==> config.mk <==
export PLATFORM = asap7
export DESIGN_NAME = spi_master16
export DESIGN_NICKNAME = d
export VERILOG_FILES = /design/src/rtl/spi_master16.sv
export SDC_FILE = /design/constraint.sdc
export NUM_CORES = 1
export LEC_CHECK = 0
export ABC_AREA = 0
export BUFFER_PORTS_ARGS = -buffer_cell BUFx2_ASAP7_75t_R
export CAP_MARGIN = 0
export CORE_MARGIN = 1
export CORE_UTILIZATION = 55
export CORNER = BC
export CTS_CLUSTER_DIAMETER = 8
export DETAILED_ROUTE_END_ITERATION = 10
export GPL_TIMING_DRIVEN = 0
export PLACE_DENSITY = 0.78
export SLEW_MARGIN = 20
export SYNTH_ARGS = -nofsm -noshare
export SYNTH_HDL_FRONTEND = slang
export SYNTH_SLANG_ARGS = --single-unit
==> constraint.sdc <==
# times in ps, capacitances in fF
create_clock -name clk -period 440 [get_ports clk]
set_clock_uncertainty 15 [all_clocks]
set_input_delay 22 -clock clk [delete_from_list [all_inputs] [get_ports clk]]
set_output_delay 22 -clock clk [all_outputs]
set_load 1 [all_outputs]
==> src/rtl/spi_master16.sv <==
// spi_master16: mode-0, MSB-first, 16-bit SPI initiator with a valid/ready word handshake.
// Build option: define SPI_MASTER16_LOOPBACK_EN to feed the rx shifter from the mosi register.
//
// state | meaning
// IDLE  | tx_ready high, waiting for tx_valid
// SETUP | cs_n low, bit15 on mosi, one half-period before the first SCK rise
// SHIFT | 31 SCK half-periods; the 16th falling edge leaves for HOLD
// HOLD  | SCK low for the final half-period, then cs_n rises and rx_data updates
// GAP   | cs_n high for CS_GAP cycles before the next frame may start
`timescale 1ns/1ps
module spi_master16 #(
    parameter int CLK_DIV = 12,
    parameter int CS_GAP  = 4
) (
    input  logic        clk,
    input  logic        rst_n,
    input  logic [15:0] tx_data,
    input  logic        tx_valid,
    output logic        tx_ready,
    output logic [15:0] rx_data,
    output logic        rx_valid,
    output logic        busy,
    output logic        spi_sck,
    output logic        spi_mosi,
    input  logic        spi_miso,
    output logic        spi_cs_n
);

    localparam int CNT_MAX = (CLK_DIV > CS_GAP) ? CLK_DIV : CS_GAP;
    localparam int CW      = (CNT_MAX > 1) ? $clog2(CNT_MAX) : 1;
    localparam logic [CW-1:0] DIV_LOAD = CW'(CLK_DIV - 1);
    localparam logic [CW-1:0] GAP_LOAD = CW'(CS_GAP - 1);

    typedef enum logic [2:0] {ST_IDLE, ST_SETUP, ST_SHIFT, ST_HOLD, ST_GAP} state_t;

    state_t        state_q, state_d;
    logic [CW-1:0] div_q, div_d;
    logic [4:0]    bit_q, bit_d;
    logic [15:0]   tx_sh_q, tx_sh_d;
    logic [15:0]   rx_sh_q, rx_sh_d;
    logic          sck_q, sck_d;
    logic          mosi_q, mosi_d;
    logic          cs_n_q, cs_n_d;
    logic [15:0]   rx_data_q, rx_data_d;
    logic          rx_valid_q, rx_valid_d;
    logic          busy_q, busy_d;
    logic          ready_q, ready_d;
    logic          div_tc;
    logic          miso_s;

`ifdef SPI_MASTER16_LOOPBACK_EN
    logic unused_miso;
    assign unused_miso = spi_miso;
    assign miso_s      = mosi_q;
`else
    assign miso_s      = spi_miso;
`endif

    assign div_tc = (div_q == '0);

    always_ff @(posedge clk or negedge rst_n) begin
        if (!rst_n) begin
            state_q    <= ST_IDLE;
            div_q      <= '0;
            bit_q      <= '0;
            tx_sh_q    <= '0;
            rx_sh_q    <= '0;
            sck_q      <= 1'b0;
            mosi_q     <= 1'b0;
            cs_n_q     <= 1'b1;
            rx_data_q  <= '0;
            rx_valid_q <= 1'b0;
            busy_q     <= 1'b0;
            ready_q    <= 1'b1;
        end else begin
            state_q    <= state_d;
            div_q      <= div_d;
            bit_q      <= bit_d;
            tx_sh_q    <= tx_sh_d;
            rx_sh_q    <= rx_sh_d;
            sck_q      <= sck_d;
            mosi_q     <= mosi_d;
            cs_n_q     <= cs_n_d;
            rx_data_q  <= rx_data_d;
            rx_valid_q <= rx_valid_d;
            busy_q     <= busy_d;
            ready_q    <= ready_d;
        end
    end

    always_comb begin
        state_d    = state_q;
        div_d      = div_q;
        bit_d      = bit_q;
        tx_sh_d    = tx_sh_q;
        rx_sh_d    = rx_sh_q;
        sck_d      = sck_q;
        mosi_d     = mosi_q;
        cs_n_d     = cs_n_q;
        rx_data_d  = rx_data_q;
        rx_valid_d = 1'b0;
        busy_d     = busy_q;
        ready_d    = ready_q;
        case (state_q)
            ST_IDLE: begin
                if (tx_valid && ready_q) begin
                    state_d = ST_SETUP;
                    div_d   = DIV_LOAD;
                    bit_d   = '0;
                    tx_sh_d = tx_data;
                    rx_sh_d = '0;
                    mosi_d  = tx_data[15];
                    cs_n_d  = 1'b0;
                    busy_d  = 1'b1;
                    ready_d = 1'b0;
                end
            end
            ST_SETUP: begin
                if (div_tc) begin
                    state_d = ST_SHIFT;
                    div_d   = DIV_LOAD;
                    bit_d   = '0;
                    sck_d   = 1'b1;
                    rx_sh_d = {rx_sh_q[14:0], miso_s};
                end else begin
                    div_d = div_q - CW'(1);
                end
            end
            ST_SHIFT: begin
                if (div_tc) begin
                    div_d = DIV_LOAD;
                    bit_d = bit_q + 5'd1;
                    if (sck_q) begin
                        sck_d = 1'b0;
                        // Even half-periods are SCK-high; the end of half-period 30 is the 16th fall.
                        if (bit_q == 5'd30) begin
                            state_d = ST_HOLD;
                        end else begin
                            tx_sh_d = {tx_sh_q[14:0], 1'b0};
                            mosi_d  = tx_sh_q[14];
                        end
                    end else begin
                        sck_d   = 1'b1;
                        rx_sh_d = {rx_sh_q[14:0], miso_s};
                    end
                end else begin
                    div_d = div_q - CW'(1);
                end
            end
            ST_HOLD: begin
                if (div_tc) begin
                    state_d    = ST_GAP;
                    div_d      = GAP_LOAD;
                    cs_n_d     = 1'b1;
                    rx_data_d  = rx_sh_q;
                    rx_valid_d = 1'b1;
                end else begin
                    div_d = div_q - CW'(1);
                end
            end
            ST_GAP: begin
                if (div_tc) begin
                    state_d = ST_IDLE;
                    busy_d  = 1'b0;
                    ready_d = 1'b1;
                end else begin
                    div_d = div_q - CW'(1);
                end
            end
            default: begin
                state_d = ST_IDLE;
            end
        endcase
    end

    assign tx_ready = ready_q;
    assign rx_data  = rx_data_q;
    assign rx_valid = rx_valid_q;
    assign busy     = busy_q;
    assign spi_sck  = sck_q;
    assign spi_mosi = mosi_q;
    assign spi_cs_n = cs_n_q;

endmodule

==> results.cfg, run 1 <==
[synth]
postSynthCellCount = 292
ys_types = 33
ys_warn_count = 1
synth_seq_cells = 65
ys_seq_area_frac = 0.526
postSynthAreaPerCell_um2 = 0.160
synth_area_um2 = 46.8

[outcome]
status = finished with violations
violations = negative hold slack

[floorplan]
die_x_um = 11.2
core-area_um2 = 81.8
design.die.area_um2 = 126
die_h_um = 11.2
io_pins = 42
initial_core_util = 0.572
rows = 33

[clock_network]
htree_levels = 3
cts.path.max_buffers = 2
cts_tree = built
numClockSinks = 65
numCtsBuffers = 9
cts_root_buf = BUFx2
cts.clk_slew.worst_paths_ps = 27
clk_latency_ps = 47

[drt]
wirelength_um = 818
detail_route.first_pass.iterations = 4
num_vias = 3266
wl_m2_um = 292
antenna_left = 0
routedWlPerCell_um = 1.58
dr_wl_m3_um = 420
drt_iter0_drc = 138
wl_m4_um = 75
via_per_inst = 6.32
drc_errors = 0

[power_and_ir_drop]
ir_drop_v = 0.00147
powerDensity_mw_per_mm2 = 5470
p_leak_nw = 35.0
finalPower_mw = 0.324

[worst_setup_path]
worstPathMaxFanout = 10
r2r.worst_path.cells = 7
cp-end-kind = flip-flop
required_ps = 457
crit_arrival_ps = 256
setup.worst_path.start_class = flip-flop
cpMostUsedCell = BUFx6f
slowest_delay_ps = 58
slowest_stage = DFFASRHQNx1
crit_type = flip-flop to flip-flop
cp_cell_sequence = AND4x1, BUFx6f, OR4x2, AND2x4, BUFx6f, OA211x2, AOI22x1

[cells_and_area]
diodes = 0
syn2layout_area_growth_pct = 26.4
final_util = 0.724
drive_gt1_frac = 0.370
fin_nets = 466

[global_routing]
track_usage = 0.0850
grt_max_degree = 66
grt_pass1_vias = 3161
overflow = 0
grt_pass1_wl_um = 1380

[timing]
period_needed_ps = 239
slew-limit-headroom = 0.307
worstMarginPinSlew_ps = 222
max_freq_mhz = 4180
setup_viol = 0
fin_crit_sh = 0.543
worst_slack_ps = 201
fin_tns_setup_ps = 0
whs_ps = -5.72
finalHoldViolations = 10
rsz0062_at_grt = false
report.final.slew_viol_count = 0

[placement]
hpwlAfterDp_um = 554
io_buffers = 41
globalplace.congestion = 0.522
place_ws_ps = 210

[hold_path]
min_path_type = primary input to async pin

[run]
max_cap_viol_count = 0
-- path summary, 6_finish.rpt --
path	slack, ps	startpoint	end
min in group clk	3	spi_miso	rx_sh_q[0]$_DFFE_PN0P_
max in group asynchronous	334	rst_n	tx_ready$_DFFE_PN1P_
max reg2reg	201	div_q[2]$_DFFE_PN0P_	tx_sh_q[10]$_DFFE_PN0P_
min	-6	rst_n	tx_sh_q[7]$_DFFE_PN0P_
max	201	div_q[2]$_DFFE_PN0P_	tx_sh_q[10]$_DFFE_PN0P_
min reg2reg	23	tx_sh_q[2]$_DFFE_PN0P_	tx_sh_q[2]$_DFFE_PN0P_
-- registers in the layout, indices dropped and copies added, names as in the netlist --
register,flops
rx_data,16
rx_sh_q,16
tx_sh_q,15
bit_q,5
div_q,4
state_q,3
busy,1
rx_valid,1
spi_cs_n,1
spi_mosi,1
spi_sck,1
tx_ready,1
-- per-stage QoR --
| step | instance area [um^2] | std cells |
|---|---|---|
| 2_1_floorplan | 49.6 | 356 |
| 3_3_place_gp | 54.5 | 463 |
| 3_5_place_dp | 54.5 | 463 |
| 4_1_cts | 58.7 | 511 |
| 5_1_grt | 59.2 | 517 |
| 6_report | 59.2 | 517 |
-- cell usage after synthesis, drive strengths merged --
cell type / count / area share
AND2: 3 / 0.0069
AND3: 6 / 0.012
AND4: 5 / 0.011
AND5: 2 / 0.0050
AO21: 15 / 0.028
AO22: 1 / 0.0028
AO32: 2 / 0.0050
AOI21: 1 / 0.0025
AOI22: 15 / 0.047
BUF: 19 / 0.042
DFFASRHQN: 65 / 0.53
INV: 36 / 0.034
NAND2: 37 / 0.069
NAND3: 2 / 0.0069
NOR2: 2 / 0.0037
NOR3: 2 / 0.0069
OA21: 27 / 0.059
OA211: 16 / 0.040
OAI21: 6 / 0.015
OAI22: 16 / 0.050
OR2: 3 / 0.0056
OR3: 6 / 0.011
OR4: 3 / 0.0069
TIEHI: 1 / 0.00093
XOR2: 1 / 0.0034
-- logic make-up (layout without fill, tap and decap cells) --
| logic type | count (synthesis) | count (layout) | synth area share |
|---|---|---|---|
| AOI/OAI and AO/OA | 99 | 99 | 0.249 |
| and+or+nand+nor | 71 | 71 | 0.145 |
| DFF | 65 | 65 | 0.526 |
| buffers and inverters | 55 | 150 | 0.0763 |
| other | 1 | 65 | 0.000934 |
| xor gates and xnor gates | 1 | 1 | 0.00343 |
-- per-layer routing --
layer  vias up  global-route usage  share of wire
M1        1255                   -              -
M2        1799               0.188           0.36
M3         177               0.175           0.51
M4          35              0.0232          0.092
M5           0              0.0302          0.035
M6           0                   0              0
M7           -                   0              0
-- worst max-delay path: cells and delay by family (launching register included) --
kind | cells | cell delay, ps
AO/OA/AOI/OAI | 2 | 38
buffers and inverters | 2 | 30
flip-flops | 1 | 58
AND/OR/NAND/NOR | 3 | 79
-- cells in the final DEF, fill, tap and decap left out, types with 4 or more instances in the layout --
cell / n
BUFx2: 96
DFFASRHQNx1: 65
TIEHIx1: 65
NAND2x1: 37
INVx1: 35
OA21x2: 27
OAI22x1: 16
OA211x2: 16
AO21x1: 15
AOI22x1: 15
OR3x1: 6
OAI21x1: 6
BUFx3: 5
AND4x1: 5
AND3x1: 5
BUFx6f: 4
-- final cells by class --
| type | instances | area [um^2] |
|---|---|---|
| flip-flops and latches | 65 | 24.6 |
| fillers | 407 | 22.6 |
| multi-input cells | 171 | 18.6 |
| repair buffers | 79 | 5.76 |
| tie cells | 65 | 2.84 |
| plain buffers | 19 | 1.98 |
| well taps | 66 | 1.92 |
| inverters | 36 | 1.59 |
| clock inverters | 6 | 0.991 |
| clock buffers | 10 | 0.889 |
-- report_power, final --
group / total, mW / internal (mW) / switching, mW
combinational: 0.0232 / 0.00958 / 0.0136
sequential: 0.156 / 0.156 / 0
clock: 0.145 / 0.0533 / 0.0915
-- timing repair --
action,in CTS,in global routing
setup buffers,0,0
hold endpoints to repair,19,6
hold buffers,32,6
resized for setup,0,0
Note: power is estimated with default switching activity, not from simulation.
==> run 2, diff against run 1 <==
clock period = 227 ps   (was 440 ps; I/O delays follow)
==> run 2 against run 1 <==
The flow now finishes without violations. Worst setup slack worse by 200 ps. Clock power up 94%. Global-route usage up 0.26 points. Die area unchanged. Non-clock buffer count up 19. Combinational power up 110%. Wire length up 3.7%. Utilization up 2.2 points. Largest power group unchanged.
==> results.cfg, run 2 (synthesis results as in run 1) <==
[worst_setup_path]
r2r.worst_path.cells = 7
crit_type = flip-flop to flip-flop
regToRegStartpoint = div_q[0]$_DFFE_PN0P_
cp-end-kind = flip-flop
rrSetupSlack_ps = 3
worstPathMaxFanout = 10
r2r-end = tx_sh_q[10]$_DFFE_PN0P_
crit_arrival_ps = 241
setup.worst_path.start_class = flip-flop
required_ps = 244

[clock_network]
numCtsBuffers = 9
cts_tree = built
cts.path.max_buffers = 2
cts.clk_slew.worst_paths_ps = 29
clk_latency_ps = 47
numClockSinks = 65
htree_levels = 3
cts_root_buf = BUFx2

[timing]
period_needed_ps = 224
whs_ps = 1.56
setup_viol = 0
finalHoldViolations = 0
slew-limit-headroom = 0.318
worstMarginPinSlew_ps = 218
fin_tns_setup_ps = 0
fin_crit_sh = 0.988
report.final.slew_viol_count = 0
rsz0062_at_grt = true
max_freq_mhz = 4460

[drt]
drt_iter0_drc = 143
antenna_left = 0
via_per_inst = 6.30
routedWlPerCell_um = 1.58
drc_errors = 0
num_vias = 3379
wirelength_um = 848
detail_route.first_pass.iterations = 4

[hold_path]
min_path_type = primary input to flip-flop
whs_path_depth = 6
worstHoldEndpoint = tx_sh_q[13]$_DFFE_PN0P_
hp-start = tx_data[13]

[power_and_ir_drop]
powerDensity_mw_per_mm2 = 10400
ir_drop_v = 0.00285
p_leak_nw = 37.0

[cells_and_area]
diodes = 0
final_cell_mix = 105 x BUFx2, 65 x DFFASRHQNx1, 65 x TIEHIx1
syn2layout_area_growth_pct = 30.2
final_util = 0.745
final_common_cell = BUFx2
fin_nets = 485
fin_area_um2 = 60.9
drive_gt1_frac = 0.400
final_cell_count_no_fill = 536

[floorplan]
design.die.area_um2 = 126
core-area_um2 = 81.8
initial_core_util = 0.572
die_h_um = 11.2
rows = 33
io_pins = 42
die_x_um = 11.2

[outcome]
status = finished, final reports clean

[placement]
globalplace.congestion = 0.522
place_inst = 463
io_buffers = 41
postPlaceCellArea_um2 = 54.5
hpwlAfterDp_um = 554

[global_routing]
grt_max_degree = 66
grt_pass1_wl_um = 1430
overflow = 0
track_usage = 0.0876
grt_pass1_vias = 3196

[run]
max_cap_viol_count = 0
-- run 2: cell types whose count changed in the layout (fill, tap and decap cells not counted), sizes merged --
cell / previous run / this run
BUF: 108 / 127
-- run 2: final cells by class --
cell class	count	area (um^2)
Fill cell	385	20.8
Timing Repair Buffer	100	7.51
Multi-Input combinational cell	171	18.7
Inverter	36	1.59
Buffer	17	1.82
Clock inverter	6	0.991
Clock buffer	10	0.889
Tie cell	65	2.84
Sequential cell	65	24.6
Tap cell	66	1.92
-- run 2: metrics by stage --
step / power [mW] / setup WS, ps
2_1_floorplan: 0.325 / 6.55
3_3_place_gp: 0.342 / -2.39
3_5_place_dp: 0.342 / -2.96
4_1_cts: 0.632 / -1.09
5_1_grt: 0.653 / -0.339
6_report: 0.633 / 2.80
-- run 2: layer usage --
| layer | wire length, um | share of wire | vias up | global-route usage |
|---|---|---|---|---|
| M3 | 436 | 0.51 | 198 | 0.179 |
| M5 | 31 | 0.037 | 0 | 0.0308 |
| M6 | 0 | 0 | 0 | 0 |
| M2 | 300 | 0.35 | 1854 | 0.198 |
| M7 | 0 | 0 | - | 0 |
| M1 | - | - | 1293 | - |
| M4 | 81 | 0.096 | 34 | 0.0226 |
-- run 2: repair_timing --
item	4_1_cts	5_1_grt
gates resized for setup	0	8
hold buffers	42	6
hold endpoints to repair	78	8
cloned	0	1
setup buffers	8	2
pin swaps	2	3
setup endpoints to repair	20	25
-- run 2: worst max path at each step --
stage,start,to,slack (ps),depth (start not counted)
final,div_q[0]$_DFFE_PN0P_,tx_sh_q[10]$_DFFE_PN0P_,3,7
after global routing,div_q[0]$_DFFE_PN0P_,tx_sh_q[11]$_DFFE_PN0P_,-0.3,7
after CTS,div_q[0]$_DFFE_PN0P_,tx_sh_q[10]$_DFFE_PN0P_,-1,7
after detailed placement,div_q[2]$_DFFE_PN0P_,tx_sh_q[11]$_DFFE_PN0P_,-3,7
after global placement,div_q[2]$_DFFE_PN0P_,tx_sh_q[12]$_DFFE_PN0P_,-2,7
after floorplan,div_q[2]$_DFFE_PN0P_,spi_mosi$_DFFE_PN0P_,7,7
-- run 2: where the power goes --
part	switching (mW)	leakage, nW	internal (mW)
Combinational	0.0276	28.5	0.0217
Clock	0.178	1.07	0.104
Sequential	0	7.51	0.302
Total	0.206	37.0	0.427
-- run 2: worst max-delay path: stages (launching register included) --
cell and delay (ps):
DFFASRHQNx1 57, AND4x2 36, OR4x2 21, NAND2x1 7
OR4x1 29, BUFx6f 16, BUFx12f 15, AOI22x1 11
==> run 3, diff against run 2 <==
clock period = 290 ps   (was 227 ps; I/O delays follow)
==> run 3 against run 2 <==
Wire length down 3.8%. Power down 22%. Sequential cell count unchanged. Sequential power down 22%. Largest power group unchanged. Highest routed layer unchanged.
==> results.cfg, run 3 (synthesis results as in run 1) <==
[drt]
routedWlPerCell_um = 1.57
antenna_left = 0
drt_iter0_drc = 157
wirelength_um = 816
detail_route.first_pass.iterations = 3
via_per_inst = 6.32
num_vias = 3293
drc_errors = 0

[cells_and_area]
multi_input_area_um2 = 18.6
final_common_cell = BUFx2
fin_nets = 470
nFillCells = 411
drive_gt1_frac = 0.376
seqCellArea_um2 = 24.6
diodes = 0
final_util = 0.727
syn2layout_area_growth_pct = 27.0
final_cell_count_no_fill = 521
final_cell_mix = 100 x BUFx2, 65 x DFFASRHQNx1, 65 x TIEHIx1

[global_routing]
grt_max_degree = 66
grt_pass1_vias = 3170
grt_pass1_wl_um = 1400
overflow = 0
track_usage = 0.0859

[timing]
max_freq_mhz = 4080
finalHoldViolations = 0
report.final.slew_viol_count = 0
fin_crit_sh = 0.844
worstMarginPinSlew_ps = 217
slew-limit-headroom = 0.323
period_needed_ps = 245
setup_viol = 0
worst_slack_ps = 45.1
fin_tns_setup_ps = 0
rsz0062_at_grt = false

[placement]
io_buffers = 41
globalplace.congestion = 0.522
hpwlAfterDp_um = 554
place_ws_ps = 60.0
place_inst = 463

[floorplan]
core-area_um2 = 81.8
design.die.area_um2 = 126
die_x_um = 11.2
die_h_um = 11.2
initial_core_util = 0.572
io_pins = 42
rows = 33

[worst_setup_path]
worstPathMaxFanout = 10
slowest_stage = DFFASRHQNx1
cp_cell_sequence = INVx1, OR3x1, AO21x1, AND3x1, BUFx3, BUFx4f, OAI22x1, BUFx2
cp-end-kind = flip-flop
r2r-end = rx_sh_q[0]$_DFFE_PN0P_
crit_arrival_ps = 264
crit_type = flip-flop to flip-flop
slowest_delay_ps = 54
required_ps = 309
setup.worst_path.start_class = flip-flop
rrSetupSlack_ps = 45
regToRegStartpoint = state_q[2]$_DFFE_PN0P_
r2r.worst_path.cells = 8

[power_and_ir_drop]
p_sw_mw = 0.160
p_sw_frac = 0.325
powerDensity_mw_per_mm2 = 8280
p_seq_frac = 0.480
p_comb_frac = 0.073
internal_power_mw = 0.332
p_leak_nw = 35.3
p_clk_frac = 0.447
ir_drop_v = 0.00223

[hold_path]
min_path_type = primary input to flip-flop
worstHoldEndpoint = tx_sh_q[6]$_DFFE_PN0P_
hp-start = tx_data[6]
whs_path_depth = 6

[clock_network]
cts_resized = 0
cts_root_buf = BUFx2
cts.clk_slew.worst_paths_ps = 28
cts_tree = built
clk_latency_ps = 47
cts_setup_buffers = 0
numClockSinks = 65
numCtsBuffers = 9
htree_levels = 3
cts.path.max_buffers = 2
cts_hold_buf = 41

[run]
max_cap_viol_count = 0

[outcome]
status = finished, final reports clean
run 3: power by group through the flow:
stage                     sequential (mW)  combinational, mW  clock [mW]
after detailed placement            0.244             0.0237           0
final                               0.236             0.0360       0.220
after floorplan                     0.244             0.0107           0
after global routing                0.236             0.0383       0.234
after CTS                           0.236             0.0350       0.223
after global placement              0.244             0.0236           0
run 3: through the flow:
step                instance area (um^2)  hold WS [ps]  total power [mW]
CTS                                 59.4          3.05             0.494
global placement                    54.5          13.0             0.268
floorplan                           49.6         -26.3             0.254
global route                        59.5          2.14             0.509
detailed placement                  54.5          13.1             0.268
finish                              59.5          4.42             0.492
run 3: layout make-up:
type,count,area share
tie cells,65,0.0478
clock inverters,6,0.0167
multi-input cells,171,0.312
well taps,66,0.0324
plain buffers,19,0.0333
repair buffers,83,0.102
flip-flops and latches,65,0.414
inverters,36,0.0267
clock buffers,10,0.0150
run 3: routing by layer:
| layer | up-vias | global-route usage | wire, um |
|---|---|---|---|
| M1 | 1263 | - | - |
| M2 | 1803 | 0.194 | 299 |
| M3 | 192 | 0.175 | 412 |
| M4 | 35 | 0.0226 | 74 |
| M5 | 0 | 0.0302 | 30 |
| M6 | 0 | 0 | 0 |
| M7 | - | 0 | 0 |
run 3: worst max-delay path by stage:
stage	from	end	slack, ps
2_1_floorplan	div_q[2]$_DFFE_PN0P_	spi_mosi$_DFFE_PN0P_	70
3_3_place_gp	div_q[2]$_DFFE_PN0P_	tx_sh_q[12]$_DFFE_PN0P_	61
3_5_place_dp	div_q[2]$_DFFE_PN0P_	tx_sh_q[11]$_DFFE_PN0P_	60
4_1_cts	state_q[2]$_DFFE_PN0P_	rx_sh_q[0]$_DFFE_PN0P_	47
5_1_grt	state_q[2]$_DFFE_PN0P_	rx_sh_q[0]$_DFFE_PN0P_	37
6_report	state_q[2]$_DFFE_PN0P_	rx_sh_q[0]$_DFFE_PN0P_	45
run 3: worst max-delay path: cells and delay by family, from the launching register on:
family	cells	cell delay (ps)
flip-flops	1	54
AO/OA/AOI/OAI	2	31
AND/OR/NAND/NOR	2	45
buffers and inverters	4	83
